[src/rtl/uart_pkg.sv]
`default_nettype none
// ============================================================================
// Module  : uart_pkg
// Purpose : Shared types and constants for the oversampling UART receiver.
//           Holds the receiver FSM state enum, the parity-mode encodings,
//           the default clocks-per-bit value and a majority-vote helper.
// Ports   : none (package)
// Rev     : 1.0  initial release
// ============================================================================
package uart_pkg;

  // Receiver FSM states
  typedef enum logic [2:0] {
    ST_IDLE      = 3'd0,
    ST_START     = 3'd1,
    ST_DATA      = 3'd2,
    ST_PARITY    = 3'd3,
    ST_STOP      = 3'd4,
    ST_WAIT_HIGH = 3'd5
  } state_e;

  // Parity-mode encodings for the PARITY parameter
  localparam int PAR_NONE = 0;
  localparam int PAR_EVEN = 1;
  localparam int PAR_ODD  = 2;

  // Default clk cycles per bit
  localparam int DEF_CLK_PER_BIT = 10416;

  // 2-of-3 majority
  function automatic logic maj3(input logic a, input logic b, input logic c);
    return (a & b) | (a & c) | (b & c);
  endfunction

endpackage
`default_nettype wire

[src/rtl/uart_sync_vote.sv]
`default_nettype none
// ============================================================================
// Module  : uart_sync_vote
// Purpose : Brings the asynchronous serial line into the clk domain through a
//           2-flop synchronizer and produces a 3-sample majority vote. Two
//           samples are captured on the early/mid strobes; the third is the
//           live synchronized value, so the vote is valid in the cycle after
//           the mid strobe.
// Ports   : clk        - clock
//           rstn       - asynchronous active-low reset
//           rxd        - raw serial line (idle high)
//           samp_early - capture first sample this cycle
//           samp_mid   - capture second sample this cycle
//           rxd_s      - synchronized line
//           vote       - majority of early, mid and current synchronized value
// Rev     : 1.0  initial release
// ============================================================================
module uart_sync_vote
  import uart_pkg::*;
(
  input  logic clk,
  input  logic rstn,
  input  logic rxd,
  input  logic samp_early,
  input  logic samp_mid,
  output logic rxd_s,
  output logic vote
);

  logic meta_q,    meta_d;
  logic sync_q,    sync_d;
  logic s_early_q, s_early_d;
  logic s_mid_q,   s_mid_d;

  always_comb begin
    meta_d    = rxd;
    sync_d    = meta_q;
    s_early_d = samp_early ? sync_q : s_early_q;
    s_mid_d   = samp_mid   ? sync_q : s_mid_q;
  end

  // Everything resets to the idle-high line level so no false start is seen
  // when reset is released.
  always_ff @(posedge clk or negedge rstn) begin
    if (!rstn) begin
      meta_q    <= 1'b1;
      sync_q    <= 1'b1;
      s_early_q <= 1'b1;
      s_mid_q   <= 1'b1;
    end else begin
      meta_q    <= meta_d;
      sync_q    <= sync_d;
      s_early_q <= s_early_d;
      s_mid_q   <= s_mid_d;
    end
  end

  assign rxd_s = sync_q;
  assign vote  = maj3(s_early_q, s_mid_q, sync_q);

endmodule
`default_nettype wire

[src/rtl/uart_rx_ovs.sv]
`default_nettype none
// ============================================================================
// Module  : uart_rx_ovs
// Purpose : Oversampling UART receiver with majority-voted bit sampling,
//           optional parity, 1 or 2 stop bits, a one-word valid/ready output
//           register, overrun reporting and optional break detection.
// Config  : define UART_RX_BREAK_DET_EN to treat an all-zero frame with a
//           stop error as a break (brk pulse, no word). Without it, brk is
//           tied low and such a frame is delivered as a word with ferr=1.
// Ports   : clk     - clock
//           rstn    - asynchronous active-low reset
//           rxd     - asynchronous serial line, idle high
//           rdata   - received word (LSB first on the line)
//           rvalid  - rdata/ferr/perr hold a word
//           rready  - consumer accepts the word when rvalid && rready
//           ferr    - stop-bit error for the held word
//           perr    - parity error for the held word
//           overrun - 1-cycle pulse when a completed frame is dropped
//           brk     - 1-cycle pulse on break detect
// Rev     : 1.0  initial release
// ============================================================================
module uart_rx_ovs
  import uart_pkg::*;
#(
  parameter int CLK_PER_BIT = DEF_CLK_PER_BIT,
  parameter int DATA_BITS   = 8,
  parameter int PARITY      = PAR_NONE,
  parameter int STOP_BITS   = 1
) (
  input  logic                 clk,
  input  logic                 rstn,
  input  logic                 rxd,
  output logic [DATA_BITS-1:0] rdata,
  output logic                 rvalid,
  input  logic                 rready,
  output logic                 ferr,
  output logic                 perr,
  output logic                 overrun,
  output logic                 brk
);

  localparam int CNT_W  = $clog2(CLK_PER_BIT);
  localparam int H      = CLK_PER_BIT / 2;
  localparam int BIDX_W = 4;

  localparam logic [CNT_W-1:0]  CNT_LAST       = CNT_W'(CLK_PER_BIT - 1);
  localparam logic [CNT_W-1:0]  CNT_EARLY      = CNT_W'(H - 1);
  localparam logic [CNT_W-1:0]  CNT_MID        = CNT_W'(H);
  localparam logic [CNT_W-1:0]  CNT_VOTE       = CNT_W'(H + 1);
  localparam logic [BIDX_W-1:0] BIDX_DATA_LAST = BIDX_W'(DATA_BITS - 1);
  localparam logic [BIDX_W-1:0] BIDX_STOP_LAST = BIDX_W'(STOP_BITS - 1);
  localparam logic              PAR_INV        = (PARITY == PAR_ODD);
  localparam bit                HAS_PARITY     = (PARITY != PAR_NONE);

`ifdef UART_RX_BREAK_DET_EN
  localparam bit BRK_EN = 1'b1;
`else
  localparam bit BRK_EN = 1'b0;
`endif

  // FSM
  state_e state_q, state_d;

  // Frame datapath
  logic [CNT_W-1:0]     cnt_q,      cnt_d;
  logic [BIDX_W-1:0]    bidx_q,     bidx_d;
  logic [DATA_BITS-1:0] shreg_q,    shreg_d;
  logic                 par_bit_q,  par_bit_d;
  logic                 perr_f_q,   perr_f_d;
  logic                 stop_err_q, stop_err_d;
  logic                 stop_one_q, stop_one_d;

  // Output register
  logic [DATA_BITS-1:0] rdata_q,    rdata_d;
  logic                 rvalid_q,   rvalid_d;
  logic                 ferr_q,     ferr_d;
  logic                 perr_q,     perr_d;
  logic                 overrun_q,  overrun_d;
  logic                 brk_q,      brk_d;

  logic rxd_s;
  logic vote;
  logic vote_pt;
  logic commit;
  logic frame_ferr;
  logic all_zero;
  logic is_brk;
  logic load;

  uart_sync_vote u_sync_vote (
    .clk        (clk),
    .rstn       (rstn),
    .rxd        (rxd),
    .samp_early (cnt_q == CNT_EARLY),
    .samp_mid   (cnt_q == CNT_MID),
    .rxd_s      (rxd_s),
    .vote       (vote)
  );

  // The vote is resolved at count H+1; in IDLE/WAIT_HIGH the counter is
  // parked at 0, so this only fires inside a frame.
  assign vote_pt    = (cnt_q == CNT_VOTE);
  assign commit     = (state_q == ST_STOP) && vote_pt && (bidx_q == BIDX_STOP_LAST);
  assign frame_ferr = stop_err_q | ~vote;
  // Current vote is the final stop bit when this is evaluated at commit.
  assign all_zero   = (shreg_q == '0) && !par_bit_q && !stop_one_q && !vote;
  assign is_brk     = BRK_EN && commit && all_zero;
  assign load       = commit && !is_brk && (!rvalid_q || rready);

  // --------------------------------------------------------------------------
  // FSM state register
  // --------------------------------------------------------------------------
  always_ff @(posedge clk or negedge rstn) begin
    if (!rstn) begin
      state_q <= ST_IDLE;
    end else begin
      state_q <= state_d;
    end
  end

  // --------------------------------------------------------------------------
  // FSM next state. Transitions happen at the vote point of each bit; the
  // bit counter keeps free-running so the next bit's sample window lines up.
  // --------------------------------------------------------------------------
  always_comb begin
    state_d = state_q;
    case (state_q)
      ST_IDLE: begin
        if (!rxd_s) state_d = ST_START;
      end
      ST_START: begin
        if (vote_pt) state_d = vote ? ST_IDLE : ST_DATA;
      end
      ST_DATA: begin
        if (vote_pt && (bidx_q == BIDX_DATA_LAST)) begin
          state_d = HAS_PARITY ? ST_PARITY : ST_STOP;
        end
      end
      ST_PARITY: begin
        if (vote_pt) state_d = ST_STOP;
      end
      ST_STOP: begin
        if (commit) state_d = frame_ferr ? ST_WAIT_HIGH : ST_IDLE;
      end
      ST_WAIT_HIGH: begin
        if (rxd_s) state_d = ST_IDLE;
      end
      default: state_d = ST_IDLE;
    endcase
  end

  // --------------------------------------------------------------------------
  // FSM outputs: frame datapath and output register next values
  // --------------------------------------------------------------------------
  always_comb begin
    cnt_d      = cnt_q;
    bidx_d     = bidx_q;
    shreg_d    = shreg_q;
    par_bit_d  = par_bit_q;
    perr_f_d   = perr_f_q;
    stop_err_d = stop_err_q;
    stop_one_d = stop_one_q;

    case (state_q)
      ST_IDLE, ST_WAIT_HIGH: begin
        // Counter held at 0 so the start-detect cycle clears it.
        cnt_d      = '0;
        bidx_d     = '0;
        par_bit_d  = 1'b0;
        perr_f_d   = 1'b0;
        stop_err_d = 1'b0;
        stop_one_d = 1'b0;
      end
      default: begin
        cnt_d = (cnt_q == CNT_LAST) ? '0 : cnt_q + 1'b1;
      end
    endcase

    if (vote_pt) begin
      case (state_q)
        ST_DATA: begin
          shreg_d = {vote, shreg_q[DATA_BITS-1:1]};
          bidx_d  = (bidx_q == BIDX_DATA_LAST) ? '0 : bidx_q + 1'b1;
        end
        ST_PARITY: begin
          par_bit_d = vote;
          perr_f_d  = vote ^ (^shreg_q) ^ PAR_INV;
        end
        ST_STOP: begin
          stop_err_d = stop_err_q | ~vote;
          stop_one_d = stop_one_q | vote;
          bidx_d     = bidx_q + 1'b1;
        end
        default: ;
      endcase
    end

    rdata_d   = load ? shreg_q    : rdata_q;
    ferr_d    = load ? frame_ferr : ferr_q;
    perr_d    = load ? perr_f_q   : perr_q;
    // A commit in the same cycle as a handshake keeps rvalid set.
    if (load) begin
      rvalid_d = 1'b1;
    end else if (rvalid_q && rready) begin
      rvalid_d = 1'b0;
    end else begin
      rvalid_d = rvalid_q;
    end
    overrun_d = commit && !is_brk && rvalid_q && !rready;
    brk_d     = is_brk;
  end

  always_ff @(posedge clk or negedge rstn) begin
    if (!rstn) begin
      cnt_q      <= '0;
      bidx_q     <= '0;
      shreg_q    <= '0;
      par_bit_q  <= 1'b0;
      perr_f_q   <= 1'b0;
      stop_err_q <= 1'b0;
      stop_one_q <= 1'b0;
      rdata_q    <= '0;
      rvalid_q   <= 1'b0;
      ferr_q     <= 1'b0;
      perr_q     <= 1'b0;
      overrun_q  <= 1'b0;
      brk_q      <= 1'b0;
    end else begin
      cnt_q      <= cnt_d;
      bidx_q     <= bidx_d;
      shreg_q    <= shreg_d;
      par_bit_q  <= par_bit_d;
      perr_f_q   <= perr_f_d;
      stop_err_q <= stop_err_d;
      stop_one_q <= stop_one_d;
      rdata_q    <= rdata_d;
      rvalid_q   <= rvalid_d;
      ferr_q     <= ferr_d;
      perr_q     <= perr_d;
      overrun_q  <= overrun_d;
      brk_q      <= brk_d;
    end
  end

  assign rdata   = rdata_q;
  assign rvalid  = rvalid_q;
  assign ferr    = ferr_q;
  assign perr    = perr_q;
  assign overrun = overrun_q;
  assign brk     = brk_q;

endmodule
`default_nettype wire
[config.mk]
export PLATFORM = asap7
export DESIGN_NAME = uart_rx_ovs
export DESIGN_NICKNAME = d
export VERILOG_FILES = /design/src/rtl/uart_pkg.sv /design/src/rtl/uart_sync_vote.sv /design/src/rtl/uart_rx_ovs.sv
export SDC_FILE = /design/constraint.sdc
export NUM_CORES = 1
export LEC_CHECK = 0
export ABC_AREA = 1
export BUFFER_PORTS_ARGS = -buffer_cell BUFx4_ASAP7_75t_R
export CAP_MARGIN = 20
export CORE_ASPECT_RATIO = 1.1
export CORE_MARGIN = 1.2
export CORE_UTILIZATION = 60
export CORNER = BC
export DETAILED_ROUTE_END_ITERATION = 10
export PLACE_DENSITY = 0.82
export SETUP_SLACK_MARGIN = 20.0
export SLEW_MARGIN = 20
export SYNTH_ARGS = -nofsm -noshare
export SYNTH_HDL_FRONTEND = slang
export SYNTH_SLANG_ARGS = --single-unit
export TNS_END_PERCENT = 5
[constraint.sdc]
# times in ps, capacitances in fF
create_clock -name clk -period 370 [get_ports clk]
set_input_delay 55.5 -clock clk [delete_from_list [all_inputs] [get_ports clk]]
set_output_delay 55.5 -clock clk [all_outputs]
set_load 3 [all_outputs]
==> results of run 1 <==
## cell type report
type / instances / area (µm²)
clock buffers: 5 / 0.365
clock inverters: 3 / 0.277
fillers: 377 / 21.1
inverters: 60 / 2.78
multi-input cells: 202 / 22.2
flip-flops and latches: 47 / 17.8
well taps: 64 / 1.87
tie cells: 48 / 2.10
repair buffers: 15 / 1.53
## layer usage
| metal | vias to the layer above | global-route usage (%) |
|---|---|---|
| M2 | 1492 | 14.6 |
| M3 | 78 | 15.6 |
| M7 | - | 0 |
| M6 | 0 | 0 |
| M1 | 1071 | - |
| M5 | 0 | 1.60 |
| M4 | 12 | 1.58 |
## where the power goes
group | internal (mW) | switching [mW]
logic | 0.00142 | 0.00949
registers | 0.109 | 0.000296
clock network | 0.0250 | 0.0686
total | 0.135 | 0.0784
## registers in the layout, summed over array words and instances, names as in the netlist
register / count
shreg_q: 8
perr_f_q: 1
u_sync_vote.s_mid_q: 1
u_sync_vote.s_early_q: 1
overrun: 1
perr: 1
rdata: 8
cnt_q: 14
bidx_q: 4
state_q: 3
u_sync_vote.meta_q: 1
rvalid: 1
stop_err_q: 1
u_sync_vote.rxd_s: 1
ferr: 1
## how the worst max path moves through the flow
| stage | to | slack [ps] | cells after the start |
|---|---|---|---|
| after floorplan | rdata[0] | 185 | 8 |
| after global placement | shreg_q[1] | 156 | 7 |
| after detailed placement | shreg_q[1] | 151 | 7 |
| after CTS | shreg_q[1] | 148 | 7 |
| after global routing | shreg_q[1] | 138 | 7 |
| final | shreg_q[1] | 147 | 7 |
## through the flow
step           hold WS [ps]  cell area [µm²]
2_1_floorplan          29.7             46.0
3_3_place_gp           30.9             48.3
3_5_place_dp           31.3             48.3
4_1_cts                12.4             48.9
5_1_grt                10.2             48.9
6_report               13.4             48.9
## worst reg2reg max path, delay by kind of cell (launching register included)
family | cells | stage delay (ps)
simple gates | 4 | 106
flops | 1 | 55
buf+inv | 2 | 37
compound gates | 1 | 12
## logic make-up after synthesis
kind of cell | after synthesis | share of synthesized area (%)
adder cells (fa/ha/maj) | 1 | 0.298
AO/OA/AOI/OAI | 56 | 13.8
flip-flops | 47 | 40.5
AND/OR/NAND/NOR | 135 | 32.6
XOR/XNOR | 10 | 3.68
buffers and inverters | 70 | 9.01
other | 2 | 0.199
## placed cells by master (no fill, tap or decap), types with 7 or more instances in the layout
cell type    instances
TIEHIx1             47
AOI21x1             19
NAND2x1             31
NOR2x1              33
AO21x1              14
XOR2x2               8
INVx1               52
NOR2x2              13
AND3x1              16
AND2x2               8
INVx2                7
BUFx4               15
AND4x1              14
DFFASRHQNx1         47
OAI21x1             12
==> results_dict.tcl, run 1 <==
set metrics [dict create \
    final.period_utilization_pct 60.4 \
    synthesis.area_um2 44.0 \
    pin_count 17 \
    path_cells "INVx2 -> NAND2x1 -> NOR2x1 -> AND3x1 -> INVx1 -> NOR2x1 -> AO21x1" \
    relSlewSlack_pct 58.3 \
    post_drt_wl_per_cell_um 1.40 \
    critPathBufInv 2 \
    cts_buffer_depth 2 \
    tightest_slew_ps 133 \
    synth.distinct_cells 36 \
    crit_slowest_cell "AND3x1" \
    fin_skew_ps 5.60 \
    synth_area_leader_cell "DFFASRHQNx1" \
    whs_path_depth 1 \
    critPathMaxFanout 15 \
    pre_cts_slack_ps 151 \
    root_buffer "BUFx2" \
    period_needed_ps 223 \
    ir_worst_vdd_mv 1.50 \
    reg2reg_slack_ps 147 \
    grt_max_degree 48 \
    cts_tree "built" \
    ctsHoldBuffers 0 \
    power_density_nw_per_um2 4360 \
    async_flop_share_pct 100 \
    cts_resized 0 \
    cts_made_buffers 5 \
    wl_m3_um 339 \
    first_iter_violations 28 \
    required_ps 400 \
    die_h_um 11.4 \
    top_layer "M5" \
    fin_util_pct 69.9 \
    leakagePower_nw 25.3 \
    path_delay_family "simple AND/OR/NAND/NOR gates" \
    yosys_warnings 1 \
    setup_viol 0 \
    cts_htree_levels 2 \
    fmax_mhz 4480 \
    dieArea_um2 120 \
    gp_congestion 0.551 \
    synth-seq-cells 47 \
    gr-total-overflow 0 \
    outcome "completed" \
    crit_arrival_ps 254 \
    first_global_vias 2541 \
    synthTopCellsByCount "INVx1 (52), DFFASRHQNx1 (47), NOR2x1 (33)" \
    clk_transition_reported_paths_ps 35 \
    worstSkewPairLatency_ps 44 \
    hold_viol 0 \
    rsz0062_at_grt "false" \
    slowest_delay_ps 58 \
    setup_tns_ps 0 \
    die_x_um 10.6 \
    layout_setup_ws_ps 147 \
    grt_usage_pct 6.93 \
    synth.avg_cell_area_um2 0.137 \
    place_inst 436 \
    totalWireLength_um 620 \
    worst_setup_path_end_kind "flip-flop" \
    wl_m4_um 27 \
    power.total_mw 0.213 \
    vias_per_cell 5.98 \
    hold_start "rxd" \
    ys_seq_area_share_pct 40.5 \
    clkSinkCount 47 \
    core_area_um2 70.0 \
    synthFlopType "DFFASRHQNx1" \
    syn_inst 321 \
    insertedDiodeCount 0 \
    synth.top_cell.area_share_pct 40.5 \
    yosysMostFrequentCell "INVx1" \
    instances_no_fill 444 \
    rr_worst_depth 7 \
    cpMostUsedCell "NOR2x1" \
    postCtsSetupBuffers 0 \
    drt-pass1-iter-count 2 \
    drive_above_1_share_pct 22.4 \
    crit_start "state_q[1]" \
    dp_hpwl_um 491 \
    drcViolationCount 0 \
    port_buffers 15 \
    critical_path_class "reg2reg" \
    syn_to_final_growth_pct 11.1 \
    ant_nets 0 \
    layout.nets 383 \
    r2r_start "state_q[1]" \
    vias 2653 \
    wl_m2_um 242 \
    fp-row-count 32 \
    cp-start-kind "flip-flop" \
    synth_area_leaders "DFFASRHQNx1 (40%), NOR2x1 (6.6%), NAND2x1 (6.2%)" \
    drv_cap 0 \
    final-max-slew-violation-count 0 \
    hp-class "in2reg" \
    regToRegEndpoint "shreg_q[1]" \
    grt_pass1_wl_um 1090 \
    start_util_pct 62.9 \
    min_to "u_sync_vote.meta_q" \
]
Note: power is estimated with default switching activity, not from simulation.
==> run 2: changes to the inputs <==
ABC_AREA = 0   (was 1)
CORE_UTILIZATION = 54   (was 60)
PLACE_DENSITY = 0.79   (was 0.82)
clock period = 180 ps   (was 370 ps; I/O delays follow)
==> results_dict.tcl, run 2 <==
set metrics [dict create \
    outcome "finished, violations left" \
    violations "setup timing" \
    relSlewSlack_pct 66.2 \
    finalInstanceArea_um2 47.5 \
    fin_hold_ws_ps 0.123 \
    rsz0062_at_grt "true" \
    drive_above_1_share_pct 38.4 \
    syn_to_final_growth_pct 31.3 \
    post_drt_wl_per_cell_um 1.43 \
    insertedDiodeCount 0 \
    pin_count 17 \
    n_fill_cell 349 \
    clk_transition_reported_paths_ps 35 \
    final.period_utilization_pct 111 \
    vias_per_cell 6.02 \
    final_cell_mix "BUFx3 (57), DFFASRHQNx1 (47), TIEHIx1 (47)" \
    root_buffer "BUFx2" \
    synth-seq-cells 47 \
    yosys_warnings 1 \
    final_common_cell "BUFx3" \
    gp_congestion 0.532 \
    fin_skew_ps 4.93 \
    synthTopCellsByCount "DFFASRHQNx1 (47), INVx1 (34), NAND2x1 (25)" \
    worst_setup_path_end_kind "flip-flop" \
    syn_inst 248 \
    synth_area_leaders "DFFASRHQNx1 (49%), NAND2x1 (6.1%), AND3x1 (5.1%)" \
    first_iter_violations 35 \
    period_needed_ps 200 \
    die_h_um 11.0 \
    placed_area_um2 45.9 \
    power_density_nw_per_um2 9350 \
    largest_reg_flops 14 \
    leakagePower_nw 30.8 \
    synthFlopType "DFFASRHQNx1" \
    place_inst 420 \
    drt-pass1-iter-count 3 \
    gr-total-overflow 0 \
    p_sw_mw 0.160 \
    grt_pass1_wl_um 1050 \
    fp-row-count 31 \
    ir_worst_vdd_mv 4.07 \
    synth.distinct_cells 38 \
    start_util_pct 55.9 \
    first_global_vias 2517 \
    setup_viol 30 \
    yosysMostFrequentCell "DFFASRHQNx1" \
    layout_setup_ws_ps -20.1 \
    combinationalPowerShare_pct 5.2 \
    ff_latch_area_um2 17.8 \
    die_x_um 10.2 \
    hold_viol 0 \
    synth_area_leader_cell "DFFASRHQNx1" \
    internal-power_mw 0.284 \
    core_area_um2 64.6 \
    clkPwrFrac_pct 43.2 \
    ant_nets 0 \
    drv_cap 0 \
    drcViolationCount 0 \
    multiInputGateArea_um2 16.3 \
    async_flop_share_pct 100 \
    clkSinkCount 47 \
    synth.top_cell.area_share_pct 49.3 \
    regMostFlops "cnt_q" \
    cts_buffer_depth 2 \
    pwr-share-seq_pct 51.6 \
    instances_no_fill 434 \
    vias 2614 \
    cts_tree "built" \
    critical_path_class "reg2reg" \
    port_buffers 15 \
    pre_cts_slack_ps -21.4 \
    layout.nets 375 \
    dp_hpwl_um 468 \
    crit_arrival_ps 229 \
    cts_made_buffers 5 \
    fmax_mhz 5000 \
    worstSkewPairLatency_ps 43 \
    required_ps 209 \
    tightest_slew_ps 108 \
    synthesis.area_um2 36.1 \
    sw_frac_of_total_pct 36.1 \
    final-max-slew-violation-count 0 \
    cp-start-kind "flip-flop" \
    dieArea_um2 112 \
    totalWireLength_um 621 \
    hp-class "in2async" \
    critPathMaxFanout 2 \
    synth.avg_cell_area_um2 0.146 \
    cts_htree_levels 2 \
    ys_seq_area_share_pct 49.3 \
    grt_max_degree 48 \
    grt_usage_pct 7.07 \
    fin_util_pct 73.4 \
]
==> run 2: worst max-delay path, stage by stage (launching register included) <==
cell and delay [ps]:
DFFASRHQNx1 50, XNOR2x2 29, XNOR2x2 21, XNOR2x2 24, XNOR2x2 20, AND5x1 29
OR3x1 13
==> run 2: routing by layer <==
metal | vias to the layer above | routed length, µm | global-route usage, %
M1 | 1023 | - | -
M2 | 1468 | 209 | 14.0
M3 | 115 | 355 | 17.0
M4 | 8 | 50 | 1.93
M5 | 0 | 4 | 0.992
M6 | 0 | 0 | 0
M7 | - | 0 | 0
==> run 2: stage by stage <==
step / power (mW) / setup TNS (ps)
2_1_floorplan: 0.247 / -710
3_3_place_gp: 0.258 / -315
3_5_place_dp: 0.258 / -372
4_1_cts: 0.446 / -300
5_1_grt: 0.459 / -489
6_report: 0.444 / -332
==> run 2: final timing paths <==
kind | startpoint | end | slack (ps) | cells past startpoint
max | shreg_q[5] | perr_f_q | -20 | 6
min | rstn | perr | 0.1 | 2
max reg2reg | shreg_q[5] | perr_f_q | -20 | 6
min reg2reg | u_sync_vote.meta_q | u_sync_vote.rxd_s | 32 | 1
max in group asynchronous | rstn | u_sync_vote.s_early_q | 117 | 2
min in group clk | rready | overrun | 8 | 3
==> run 2: cell type report <==
type	instances	share of cell area, %
Multi-Input combinational cell	156	34.3
Clock buffer	5	0.768
Timing Repair Buffer	79	15.4
Sequential cell	47	37.5
Tie cell	48	4.42
Tap cell	62	3.81
Clock inverter	3	0.584
Inverter	34	3.13
==> run 2: logic make-up after synthesis <==
| logic type | Yosys count | share of synthesized area [%] |
|---|---|---|
| AO/OA/AOI/OAI | 48 | 14.3 |
| XOR/XNOR | 10 | 4.48 |
| adder cells (fa/ha/maj) | 1 | 0.363 |
| buffers and inverters | 44 | 6.53 |
| flip-flops | 47 | 49.3 |
| other | 2 | 0.242 |
| AND/OR/NAND/NOR | 96 | 24.8 |
==> run 2: power groups by stage <==
stage | logic (mW) | clock network (mW) | registers (mW)
after floorplan | 0.00994 | 0 | 0.237
after global placement | 0.0209 | 0 | 0.237
after detailed placement | 0.0212 | 0 | 0.237
after CTS | 0.0227 | 0.195 | 0.229
after global routing | 0.0250 | 0.205 | 0.229
final | 0.0231 | 0.192 | 0.229
==> run 2: timing repair <==
action | in CTS | in global routing
resized for setup | 8 | 0
pin swaps | 25 | 3
hold buffers | 3 | 0
setup endpoints to repair | 43 | 45
cloned | 1 | 0
setup buffers | 1 | 1
hold endpoints to repair | 44 | 0
==> run 3: changes to the inputs <==
HOLD_SLACK_MARGIN = 10.0   (was default)
==> results_dict.tcl, run 3 (synthesis gave the netlist of run 2 again) <==
set metrics [dict create \
    r2r_start "cnt_q[3]" \
    pwr-share-seq_pct 51.4 \
    sw_frac_of_total_pct 36.0 \
    post_drt_wl_per_cell_um 1.44 \
    path_delay_family "simple AND/OR/NAND/NOR gates" \
    worst_setup_path_end_kind "flip-flop" \
    cp-start-kind "flip-flop" \
    violations "setup timing" \
    multiInputGateArea_um2 16.3 \
    totalWireLength_um 630 \
    cts_tree "built" \
    ant_nets 0 \
    gp_congestion 0.532 \
    die_x_um 10.2 \
    internal-power_mw 0.285 \
    rr_worst_depth 6 \
    crit_cells 6 \
    path_cells "OR5x1 -> OR4x2 -> OR3x2 -> OR2x2 -> XNOR2x1 -> AND2x4" \
    setup.worst_path.end "cnt_q[13]" \
    setup_tns_ps -332 \
    cts_made_buffers 5 \
    crit_start "cnt_q[3]" \
    first_global_vias 2543 \
    regToRegEndpoint "cnt_q[13]" \
    vias_per_cell 6.00 \
    core_area_um2 64.6 \
    regMostFlops "cnt_q" \
    ir_worst_vdd_mv 4.06 \
    port_buffers 15 \
    final_cell_mix "BUFx3 (57), DFFASRHQNx1 (47), TIEHIx1 (47)" \
    hold_viol 0 \
    final_common_cell "BUFx3" \
    first_iter_violations 29 \
    final-max-slew-violation-count 0 \
    critPathBufInv 0 \
    gr-total-overflow 0 \
    n_fill_cell 344 \
    slowest_delay_ps 54 \
    dieArea_um2 112 \
    layout.nets 380 \
    critical_path_class "reg2reg" \
    reg2reg_slack_ps -20 \
    tightest_slew_ps 137 \
    die_h_um 11.0 \
    cts_buffer_depth 2 \
    fin_skew_ps 5.31 \
    p_sw_mw 0.160 \
    hp-class "in2async" \
    final.period_utilization_pct 111 \
    insertedDiodeCount 0 \
    pre_cts_slack_ps -21.4 \
    largest_reg_flops 14 \
    ff_latch_area_um2 17.8 \
    start_util_pct 55.9 \
    leakagePower_nw 31.0 \
    required_ps 211 \
    period_needed_ps 200 \
    pin_count 17 \
    crit_arrival_ps 232 \
    grt_usage_pct 7.23 \
    relSlewSlack_pct 57.1 \
    drv_cap 0 \
    syn_to_final_growth_pct 32.4 \
    fin_util_pct 74.0 \
    outcome "finished, violations left" \
    clkPwrFrac_pct 42.9 \
    drive_above_1_share_pct 39.3 \
    power_density_nw_per_um2 9320 \
    grt_max_degree 43 \
    critPathMaxFanout 4 \
    drt-pass1-iter-count 2 \
    vias 2634 \
    layout_setup_ws_ps -20.5 \
    setup_viol 30 \
    fp-row-count 31 \
    crit_slowest_cell "DFFASRHQNx1" \
    root_buffer "BUFx2" \
    grt_pass1_wl_um 1070 \
    fmax_mhz 4990 \
    drcViolationCount 0 \
    dp_hpwl_um 468 \
    combinationalPowerShare_pct 5.8 \
    cts_htree_levels 2 \
    worstSkewPairLatency_ps 43 \
    clk_transition_reported_paths_ps 35 \
    rsz0062_at_grt "true" \
    clkSinkCount 47 \
]
[run 3: cell count changes in the layout (fill, tap and decap cells not counted), sizes merged]
cell | before | now
BUF | 84 | 89
[run 3: through the flow]
stage          power (mW)  instance area (µm²)  instances  hold WS (ps)
2_1_floorplan       0.247                 38.2        294          1.21
3_3_place_gp        0.258                 45.9        420          30.9
3_5_place_dp        0.258                 45.9        420          31.4
4_1_cts             0.449                 47.7        438          12.7
5_1_grt             0.462                 47.8        439          13.2
6_report            0.446                 47.8        439          14.6
[run 3: final cells by class]
| class | count | share of cell area, % |
|---|---|---|
| Tap cell | 62 | 3.78 |
| Tie cell | 48 | 4.39 |
| Multi-Input combinational cell | 156 | 34.0 |
| Timing Repair Buffer | 84 | 16.1 |
| Clock inverter | 3 | 0.579 |
| Sequential cell | 47 | 37.2 |
| Inverter | 34 | 3.11 |
| Clock buffer | 5 | 0.762 |
[run 3: what timing repair did]
| action | CTS | global route |
|---|---|---|
| pin swaps | 25 | 3 |
| gates cloned | 1 | 0 |
| endpoints found under the setup margin | 43 | 45 |
| setup buffers | 1 | 1 |
| gates resized for setup | 8 | 0 |
| hold buffers | 8 | 0 |
| endpoints found under the hold margin | 49 | 0 |
[run 3: metal layers]
metal | vias up | routed length [µm] | global-route usage [%]
M7 | - | 0 | 0
M6 | 0 | 0 | 0
M5 | 0 | 4 | 0.992
M4 | 8 | 48 | 1.96
M3 | 115 | 359 | 17.3
M2 | 1478 | 217 | 14.4
M1 | 1033 | - | -
[run 3: worst min path at each step]
| stage | to | cells after the start | start | slack [ps] |
|---|---|---|---|---|
| detailed placement | u_sync_vote.rxd_s | 1 | u_sync_vote.meta_q | 31 |
| floorplan | u_sync_vote.meta_q | 0 | rstn | 1 |
| global placement | u_sync_vote.rxd_s | 1 | u_sync_vote.meta_q | 31 |
| finish | bidx_q[3] | 4 | rstn | 15 |
| CTS | bidx_q[3] | 4 | rstn | 13 |
| global route | bidx_q[3] | 4 | rstn | 13 |
[run 3: worst min-delay path: cells and delay by family]
| kind | cells | cell delay (ps) |
|---|---|---|
| buffers and inverters | 4 | 53 |
[run 3: power by group through the flow]
stage | Clock [mW] | Combinational (mW) | Sequential, mW
2_1_floorplan | 0 | 0.00994 | 0.237
3_3_place_gp | 0 | 0.0209 | 0.237
3_5_place_dp | 0 | 0.0212 | 0.237
4_1_cts | 0.195 | 0.0252 | 0.229
5_1_grt | 0.205 | 0.0277 | 0.229
6_report | 0.191 | 0.0257 | 0.229
